[config.mk]
export PLATFORM = ihp-sg13g2
export DESIGN_NAME = cdb_arbiter
export DESIGN_NICKNAME = d
export VERILOG_FILES = /design/src/rtl/cdb_arbiter.sv
export SDC_FILE = /design/constraint.sdc
export NUM_CORES = 1
export LEC_CHECK = 0
export BUFFER_PORTS_ARGS = -buffer_cell sg13g2_buf_2
export CAP_MARGIN = 20
export CORE_UTILIZATION = 30
export CTS_BUF_LIST = sg13g2_buf_4
export CTS_CLUSTER_SIZE = 5
export DETAILED_ROUTE_END_ITERATION = 6
export SYNTH_ARGS = -nofsm -noshare
export SYNTH_HDL_FRONTEND = slang
export SYNTH_SLANG_ARGS = --single-unit
[constraint.sdc]
create_clock -name clk -period 2.7 [get_ports clk]
set_input_delay 0.405 -clock clk [delete_from_list [all_inputs] [get_ports clk]]
set_output_delay 0.405 -clock clk [all_outputs]
set_load 0.01 [all_outputs]
[src/rtl/cdb_arbiter.sv]
// cdb_arbiter: per-FU result FIFOs, round-robin grant onto registered CDB lanes.
// Optional macro CDB_BYPASS_EN lets a result entering an empty FIFO win a lane in the same cycle.
module cdb_arbiter #(
    parameter int N_SRC        = 4,
    parameter int CDB_SIZE     = 3,
    parameter int ROB_DEPTH    = 4,
    parameter int Q_DEPTH_BITS = 2
) (
    input  logic                                clk,
    input  logic                                rst,
    input  logic                                move_flush,
    input  logic [N_SRC-1:0]                    fu_valid,
    output logic [N_SRC-1:0]                    fu_ready,
    input  logic [N_SRC-1:0][ROB_DEPTH-1:0]     fu_rob,
    input  logic [N_SRC-1:0][31:0]              fu_rd_v,
    output logic [CDB_SIZE-1:0]                 cdb_valid,
    output logic [CDB_SIZE-1:0][ROB_DEPTH-1:0]  cdb_rob,
    output logic [CDB_SIZE-1:0][31:0]           cdb_rd_v
);

    localparam int QD = 2 ** Q_DEPTH_BITS;
    localparam int SW = (N_SRC > 1) ? $clog2(N_SRC) : 1;
    localparam int EW = ROB_DEPTH + 32;
    localparam logic [Q_DEPTH_BITS:0] FULL = (Q_DEPTH_BITS + 1)'(QD);

    typedef logic [EW-1:0] ent_t;

    ent_t                    mem [N_SRC][QD];
    logic [Q_DEPTH_BITS-1:0] head [N_SRC];
    logic [Q_DEPTH_BITS-1:0] tail [N_SRC];
    logic [Q_DEPTH_BITS:0]   cnt  [N_SRC];
    logic [SW-1:0]           rr_ptr;

    logic                    flush;
    logic [N_SRC-1:0]        push;
    logic [N_SRC-1:0]        nonempty;
    logic [N_SRC-1:0]        elig;
    logic [N_SRC-1:0]        gnt;
    logic [N_SRC-1:0]        pop;
    logic [N_SRC-1:0]        wr;
    ent_t                    src_ent [N_SRC];

    logic [CDB_SIZE-1:0]     lane_vld;
    logic [SW-1:0]           lane_src [CDB_SIZE];
    logic [SW-1:0]           last_src;
    logic                    any_gnt;

    assign flush = rst | move_flush;

    // Per-source handshake, eligibility and candidate entry
    always_comb begin
        for (int i = 0; i < N_SRC; i++) begin
            nonempty[i] = (cnt[i] != '0);
            fu_ready[i] = (cnt[i] != FULL);
            push[i]     = fu_valid[i] & fu_ready[i];
`ifdef CDB_BYPASS_EN
            elig[i]     = nonempty[i] | push[i];
            src_ent[i]  = nonempty[i] ? mem[i][head[i]]
                                      : {fu_rob[i], fu_rd_v[i]};
`else
            elig[i]     = nonempty[i];
            src_ent[i]  = mem[i][head[i]];
`endif
            pop[i]      = gnt[i] & nonempty[i];
            wr[i]       = push[i] & ~(gnt[i] & ~nonempty[i]);
        end
    end

    // Round-robin scan from rr_ptr; first CDB_SIZE eligible sources fill lanes in order
    always_comb begin
        int n;
        int idx;
        n        = 0;
        idx      = 0;
        gnt      = '0;
        lane_vld = '0;
        last_src = '0;
        any_gnt  = 1'b0;
        for (int k = 0; k < CDB_SIZE; k++) lane_src[k] = '0;
        for (int j = 0; j < N_SRC; j++) begin
            idx = int'(rr_ptr) + j;
            if (idx >= N_SRC) idx = idx - N_SRC;
            if (elig[idx] && n < CDB_SIZE) begin
                gnt[idx]    = 1'b1;
                lane_vld[n] = 1'b1;
                lane_src[n] = SW'(idx);
                last_src    = SW'(idx);
                any_gnt     = 1'b1;
                n           = n + 1;
            end
        end
    end

    // FIFO pointers and occupancy
    always_ff @(posedge clk) begin
        if (flush) begin
            for (int i = 0; i < N_SRC; i++) begin
                head[i] <= '0;
                tail[i] <= '0;
                cnt[i]  <= '0;
            end
        end else begin
            for (int i = 0; i < N_SRC; i++) begin
                if (wr[i])  tail[i] <= tail[i] + 1'b1;
                if (pop[i]) head[i] <= head[i] + 1'b1;
                case ({wr[i], pop[i]})
                    2'b10:   cnt[i] <= cnt[i] + 1'b1;
                    2'b01:   cnt[i] <= cnt[i] - 1'b1;
                    default: cnt[i] <= cnt[i];
                endcase
            end
        end
    end

    // FIFO storage; contents are don't-care once pointers are cleared
    always_ff @(posedge clk) begin
        for (int i = 0; i < N_SRC; i++) begin
            if (wr[i] && !flush) mem[i][tail[i]] <= {fu_rob[i], fu_rd_v[i]};
        end
    end

    // Registered CDB lanes; tag/value hold when a lane is idle
    always_ff @(posedge clk) begin
        if (flush) begin
            cdb_valid <= '0;
            cdb_rob   <= '0;
            cdb_rd_v  <= '0;
        end else begin
            for (int k = 0; k < CDB_SIZE; k++) begin
                cdb_valid[k] <= lane_vld[k];
                if (lane_vld[k]) begin
                    {cdb_rob[k], cdb_rd_v[k]} <= src_ent[lane_src[k]];
                end
            end
        end
    end

    // Resume the scan just past the last source that won a lane
    always_ff @(posedge clk) begin
        if (flush) begin
            rr_ptr <= '0;
        end else if (any_gnt) begin
            if (last_src == SW'(N_SRC - 1)) rr_ptr <= '0;
            else                            rr_ptr <= last_src + 1'b1;
        end
    end

endmodule

# After elaboration in Yosys (flattened, before gate mapping)
# Memories as Yosys holds them, arrays and structs flattened.
# Cells that the tools add are included.
totals:
  reg_bits: 113
  ram_bits: 604
  inputBits: 151
  output_inout_bits: 115
  wordCells: 368
  n_memories: 4
memory_table:
  columns: ["name", "depth", "word_bits", "read_ports", "rd_ports_with_merged_regs", "write_ports", "line", "rtl"]
  rows:
  - ["mem", 4, 144, 4, 0, 4, "28", "ent_t mem [N_SRC][QD];"]
  - ["cnt", 4, 3, 4, 0, 4, "31", "logic [Q_DEPTH_BITS:0] cnt [N_SRC];"]
  - ["head", 4, 2, 4, 0, 4, "29", "logic [Q_DEPTH_BITS-1:0] head [N_SRC];"]
  - ["tail", 4, 2, 4, 0, 4, "30", "logic [Q_DEPTH_BITS-1:0] tail [N_SRC];"]
classes:
  add_sub_neg: 26
  n_lt_le_gt_ge: 42
  n_eq_ne: 13
  mux: 180
  bitwise: 65
  reduce_logical: 30
op_table:
  columns: ["operator", "n"]
  rows:
  - ["two-way mux 36 bit", 18]
  - ["two-way mux 144 bit", 4]
  - ["binary-select mux 36 bit (select 2 bit)", 7]
  - ["demux 36 bit (select 2 bit)", 4]
  - ["greater-or-equal comparator 32 x 1 -> 1 bit, second input constant", 7]
  - ["less-than comparator 32 x 4 -> 1 bit, second input constant", 7]
  - ["two-way mux 32 bit", 6]
  - ["greater-or-equal comparator 32 x 3 -> 1 bit, second input constant", 3]
  - ["less-than comparator 32 x 1 -> 1 bit, second input constant", 3]
  - ["less-than comparator 32 x 3 -> 1 bit, second input constant", 3]
  - ["inverter 32 bit", 3]
  - ["two-way mux 1 bit", 86]
  - ["adder 32 x 2 -> 32 bit, second input constant", 2]
  - ["two-way mux 3 bit", 15]
  - ["greater-or-equal comparator 3 bit, second input constant", 14]
  - ["inverter 2 -> 3 bit", 11]
  - ["two-way mux 2 bit", 16]
  - ["logical AND 1 bit", 21]
  - ["OR 1 bit", 21]
  - ["adder 2 x 1 -> 2 bit, second input constant", 9]
  - ["bitwise mux 6 bit", 3]
  - ["two-way mux 6 bit", 3]
  - ["AND 1 bit", 16]
  - ["two-way mux 4 bit", 4]
  - ["21 further kinds", 70]

# Logic depth before layout (Yosys ltp)
# Gate-level depths: netlist of run 1.
logic_depth:
  ltp_word: 25
  depth_mapped: 12
  ltp_nobuf: 7

# Worst setup path before layout of run 1
# Ideal clock, no wire load.
synth_timing:
  kind: "register to register"
  from: "memory cnt[0][0] (netlist bit)"
  to: "register cdb_rd_v[45] (netlist bit)"
  setup_time_ns: 0.122
  arrival_ns: 1.444
  required_ns: 2.578
  path_slack_ns: 1.134
  path_stages_with_launch: 12
  path_buffers: 4
  synth_period_minus_slack_ns: 1.566
  path_cell_list: "dfrbpq_1 > buf_4 > or3_1 > buf_8 > a221oi_1 > a221oi_1 > nor4_2 > buf_8 > buf_16 > mux2_2 > a22oi_1 > o21ai_1"
synth_lines:
  columns: ["element", "line", "rtl"]
  rows:
  - ["start: declaration", "31", null]
  - ["end signal: indexed assignment", "132", "{cdb_rob[k], cdb_rd_v[k]} <= src_ent[lane_src[k]];"]
  - ["end: declaration", "18", "output logic [CDB_SIZE-1:0][31:0] cdb_rd_v"]

==> out/qor.yml, run 1 <==
worst_setup_path:
  start_kind: "register"
  crit_arrival_ps: 2680
  crit_start: "cnt[1][0]$_SDFFCE_PN0P_"
  reg2reg_depth: 9
  crit_slowest_cell: "o21ai_1"
  max_stage_delay_ps: 550
  critPathBufInv: 3
  ff2ff_setup_slack_ps: 490
  reg2reg_from: "cnt[1][0]$_SDFFCE_PN0P_"
  worstSetupEndpointType: "register"
  path_max_fanout: 8
  critPathKind: "reg2reg"
  cp.required_ps: 3170
  crit_family: "compound AO/OA/AOI/OAI gates"
  worstPathCellList: "or3_1 -> buf_1 -> nand2_1 -> o21ai_1 -> a22oi_1 -> o21ai_1 -> buf_2 -> buf_1 -> a221oi_1"
  reg2reg_to: "cdb_rd_v[72]$_SDFFE_PP0P_"
final_layout:
  fin_area_sq_um: 76700
  fin_nets: 4123
  diodes: 0
  drive_gt1_frac: 0.153
  syn_to_final_growth_pct: 19.6
synthesis:
  synth-seq-cells: 717
  synthFlopType: "dfrbpq_1"
  synth_area_per_cell_sq_um: 25.0
  yosys_warnings: 1
  yosysTopAreaCell: "dfrbpq_1"
  syn-cell-area_sq_um: 64100
  synth_cells: 2562
  synth_commonest_cells: "mux2_1 (741), dfrbpq_1 (717), inv_1 (198)"
  synth_area_leaders: "dfrbpq_1 (55%), mux2_1 (21%), mux4_1 (8.6%), inv_1 (1.7%), mux2_2 (1.6%)"
  synth_top_area_share: 0.548
  yosysMostFrequentCell: "mux2_1"
  synth_cell_types: 40
  ys_seq_area_frac: 0.548
global_route:
  antenna_found_initial: 2
  grt_pass1_vias: 25353
  grt_first_pass_wirelength_um: 203000
  gr-usage-all-layers: 0.0719
  grt_max_degree: 17
  overflow: 0
detailed_routing:
  metal2Wirelength_um: 71800
  wl_metal3_um: 66500
  drt-pass1-iter-count: 5
  route.metal4.wl_um: 1710
  avgViaCountPerCell: 5.70
  drc_errors: 0
  ant_nets: 0
  vias: 22761
  drt_iter0_drc: 907
  wire_per_inst_um: 35.1
  routed_wl_um: 140000
sta:
  drv_fanout: 1
  hold_viol: 0
  fin_crit_sh: 0.818
  fin_crit_ps: 2210
  tightest_slew_ps: 679
  rsz0062_at_grt: "no"
  setup_viol: 0
  max_freq_mhz: 453
  tns_ps: 0
  maxSlewViolCount: 0
  skew_ps: 33.4
  relSlewSlack: 0.729
run_status:
  outcome: "finished, violations left"
  violations: "max-fanout violations"
floorplanning:
  die_h_um: 497
  die_w_um: 497
  io_pins: 266
  initial_core_util: 0.304
  nWellTaps: 0
  coreArea_sq_um: 211000
  die_area_sq_um: 247000
  row_count: 121
worst_hold_path:
  hold_path_startpoint: "move_flush"
  hold_depth: 3
  hold_path_end: "head[3][0]$_SDFFCE_PN0P_"
  min_path_type: "in2reg"
cts:
  cts.clk_slew.worst_paths_ps: 50
  ctsHoldBuffers: 147
  cts_resized: 0
  cts_setup_buffers: 0
  clockBufferDepth: 4
  clkLatencyLatePin_ps: 620
  cts_tree: "done"
  cts_sinks: 717
  cts-root-buf: "buf_4"
  htree_num_levels: 5
  cts_buffers: 195
flow_run:
  maxCapViolCount: 0
placement:
  gp_congestion: 0.528
  hpwl_um: 112000
  place_area_sq_um: 71200
  io_buffers: 265
power_and_ir_drop:
  powerDensity_nw_per_um2: 336
  irDropWorstVdd_v: 0.00297
  p_leak_nw: 8840
flip-flops by register name, indices dropped and copies added, names as in the netlist:
signal     flops
cdb_rd_v      96
rr_ptr         2
mem          576
head           8
tail           8
cdb_valid      3
cdb_rob       12
cnt           12
metal layers:
metal,global-route usage,up-vias,part of all wire
Metal4,0.0000333,16,0.012
Metal3,0.125,273,0.47
Metal1,-,12083,-
Metal5,0,-,0.0011
Metal2,0.165,10389,0.51
worst max-delay path by stage:
stage | slack (ps) | to | cells past startpoint
after detailed placement | 530 | cdb_rd_v[20]$_SDFFE_PP0P_ | 8
after CTS | 510 | cdb_rd_v[20]$_SDFFE_PP0P_ | 11
after floorplan | 1130 | cdb_rd_v[45]$_SDFFE_PP0P_ | 11
after global placement | 540 | cdb_rd_v[20]$_SDFFE_PP0P_ | 8
final | 490 | cdb_rd_v[72]$_SDFFE_PP0P_ | 9
after global routing | 320 | cdb_rd_v[72]$_SDFFE_PP0P_ | 9
final cells by class:
type,instances,area (sq um)
clock inverter,11,63.5
sequential,717,35100
timing repair buffer,708,7270
inverter,199,1090
clock buffer,209,3030
multi-input combinational,1434,24900
tie,717,5200
fill,13019,135000
cells in the final DEF (no fill, tap or decap), types with 5 or more instances in the layout:
cell type,instances
nand4_1,12
mux4_1,144
mux2_2,52
buf_4,223
buf_1,229
o21ai_1,107
or3_1,5
nand3_1,10
buf_2,310
and2_1,6
buf_8,8
inv_1,207
nor2_1,46
mux2_1,741
a21oi_1,21
dlygate4sd3_1,147
a221oi_1,43
tiehi,717
nor3_1,7
dfrbpq_1,717
a22oi_1,77
nand2_1,100
xnor2_1,26
cells by family after synthesis:
group / count (synthesis) / synth area share
compound gates: 249 / 0.0411
xor+xnor: 29 / 0.00656
buf+inv: 410 / 0.0640
flops: 717 / 0.548
mux: 937 / 0.311
other cells: 1 / 0.000113
simple gates: 219 / 0.0291
per-stage QoR:
step / util / setup WS (ps) / total power [mW] / hold slack [ps] / std cells
final: 0.363 / 493 / 25.8 / 167 / 3995
after global routing: 0.363 / 318 / 26.7 / 102 / 3995
after CTS: 0.363 / 514 / 25.9 / 130 / 3995
after detailed placement: 0.337 / 525 / 20.2 / 272 / 3628
after global placement: 0.337 / 535 / 20.1 / 270 / 3628
after floorplan: - / 1130 / 19.2 / 286 / 3278
report_power, final:
group	switching (mW)	internal [mW]
Combinational	1.72	2.08
Sequential	0.437	15.9
Clock	2.76	2.85
worst register-to-register path, stage by stage (launching register included):
cell and delay (ps):
dfrbpq_1 270, or3_1 230, buf_1 190, nand2_1 100, o21ai_1 100, a22oi_1 90
o21ai_1 550, buf_2 250, buf_1 170, a221oi_1 120
Note: power is estimated with default switching activity, not from simulation.
==> inputs of run 2 (changes only) <==
- clock period: 2.7 -> 2.2 ns (I/O delays scaled with it)
==> run 2 against run 1 <==
Effect of this change:
- count of clock-buffer cells in the layout unchanged
- the flow still finishes with violations (max-fanout violations)
- cell count increased by 0.83%
- largest cell class unchanged
- critical path depth increased by 3
- via count increased by 0.33%
- worst setup slack got worse by 310 ps
- first-iteration DRC count increased by 3.9%
- sequential power increased by 23%
==> out/qor.yml, run 2 (same netlist as run 1, synthesis figures left out) <==
worst_setup_path:
  reg2reg_depth: 12
  ff2ff_setup_slack_ps: 190
  max_stage_delay_ps: 260
  crit_arrival_ps: 2500
  cp.required_ps: 2690
  crit_slowest_cell: "or3_1"
  worstSetupEndpointType: "register"
  reg2reg_from: "cnt[1][0]$_SDFFCE_PN0P_"
  crit_start: "cnt[1][0]$_SDFFCE_PN0P_"
  critPathKind: "reg2reg"
  worstPathCellList: "or3_1 -> buf_2 -> buf_2 -> nand3_1 -> a21oi_1 -> nor4_2 -> buf_8 -> buf_8 -> buf_1 -> mux2_2 -> a22oi_1 -> o21ai_1"
  start_kind: "register"
  path_max_fanout: 8
floorplanning:
  die_area_sq_um: 247000
  coreArea_sq_um: 211000
  initial_core_util: 0.304
  die_w_um: 497
  die_h_um: 497
  io_pins: 266
  row_count: 121
  nWellTaps: 0
sta:
  fin_crit_sh: 0.916
  max_freq_mhz: 496
  setup_viol: 0
  fin_crit_ps: 2010
  maxSlewViolCount: 0
  drv_fanout: 1
  tns_ps: 0
  rsz0062_at_grt: "no"
  skew_ps: 28.8
  hold_viol: 0
  relSlewSlack: 0.652
  tightest_slew_ps: 874
final_layout:
  final_cell_mix: "mux2_1 (741), dfrbpq_1 (717), tiehi (717)"
  syn_to_final_growth_pct: 20.5
  largest_reg_flops: 576
  finalNonFillerCells: 4028
  diodes: 0
  layout_commonest_cell: "mux2_1"
  drive_gt1_frac: 0.163
  fin_nets: 4160
global_route:
  busiest_layer: "Metal2"
  overflow: 0
  grt_util_metal2: 0.165
  antenna_found_initial: 1
  use_metal4: 0.0000499
  gr-usage-all-layers: 0.0724
  grt_pass1_vias: 25328
  grt_max_degree: 17
  grt_first_pass_wirelength_um: 204000
  gr-usage-metal3: 0.126
detailed_routing:
  ant_nets: 0
  drt_iter0_drc: 942
  avgViaCountPerCell: 5.67
  routed_wl_um: 141000
  drc_errors: 0
  wire_per_inst_um: 35.1
  drt-pass1-iter-count: 5
  vias: 22837
cts:
  cts.clk_slew.worst_paths_ps: 40
  cts_sinks: 717
  cts_tree: "done"
  cts_setup_buffers: 0
  clkLatencyLatePin_ps: 620
  cts_buffers: 195
  htree_num_levels: 5
  cts-root-buf: "buf_4"
  clockBufferDepth: 4
worst_hold_path:
  hold_depth: 4
  min_path_type: "in2reg"
  hold_path_startpoint: "fu_valid[3]"
placement:
  gp_congestion: 0.531
  hpwl_um: 113000
  io_buffers: 265
  place_inst: 3665
power_and_ir_drop:
  powerDensity_nw_per_um2: 410
  irDropWorstVdd_v: 0.00596
  p_leak_nw: 8820
flow_run:
  maxCapViolCount: 0
run_status:
  outcome: "finished, violations left"
  violations: "max-fanout violations"
[run 2: cell count changes in the layout (fill, tap and decap cells not counted), sizes merged]
cell	previous run	this run
inv	210	206
buf	770	807
[run 2: final cells by class]
class / count / area [sq um]
fillers: 12969 / 134000
tie cells: 717 / 5200
clock inverters: 7 / 43.5
repair buffers: 745 / 7870
flip-flops and latches: 717 / 35100
inverters: 199 / 1090
clock buffers: 209 / 3030
multi-input cells: 1434 / 24900
[run 2: metrics by stage]
stage	total power, mW	util	area [sq um]	worst slack, ps	hold WS, ps
finish	31.7	0.366	77300	186	138
global route	32.8	0.366	77300	59.1	43.2
CTS	31.8	0.366	77300	221	81.0
detailed placement	24.8	0.340	71800	90.9	274
global placement	24.8	0.340	71800	126	272
floorplan	23.5	-	69300	634	286
[run 2: path summary, 6_finish.rpt]
path | to
max | cdb_rd_v[46]$_SDFFE_PP0P_
min | cnt[3][2]$_DFFE_PP_
max reg2reg | cdb_rd_v[46]$_SDFFE_PP0P_
min reg2reg | cdb_rd_v[7]$_SDFFE_PP0P_
[run 2: worst max-delay path: cells and delay by family (launching register included)]
family / cells / cell delay [ps]
mux: 1 / 230
buf+inv: 5 / 680
simple gates: 3 / 490
flops: 1 / 250
compound gates: 3 / 250
[run 2: timing repair]
action,4_1_cts,5_1_grt
resized for setup,0,0
hold buffers,147,0
hold endpoints to repair,582,0
[run 2: where the power goes]
part	internal (mW)	total (mW)	switching [mW]
combinational	2.58	4.72	2.14
sequential	19.6	20.1	0.545
clock	3.49	6.86	3.36
[run 2: per-layer routing]
metal | vias to the layer above | routed length, um
Metal5 | - | 367
Metal4 | 10 | 1610
Metal3 | 257 | 67500
Metal2 | 10428 | 71800
Metal1 | 12142 | -
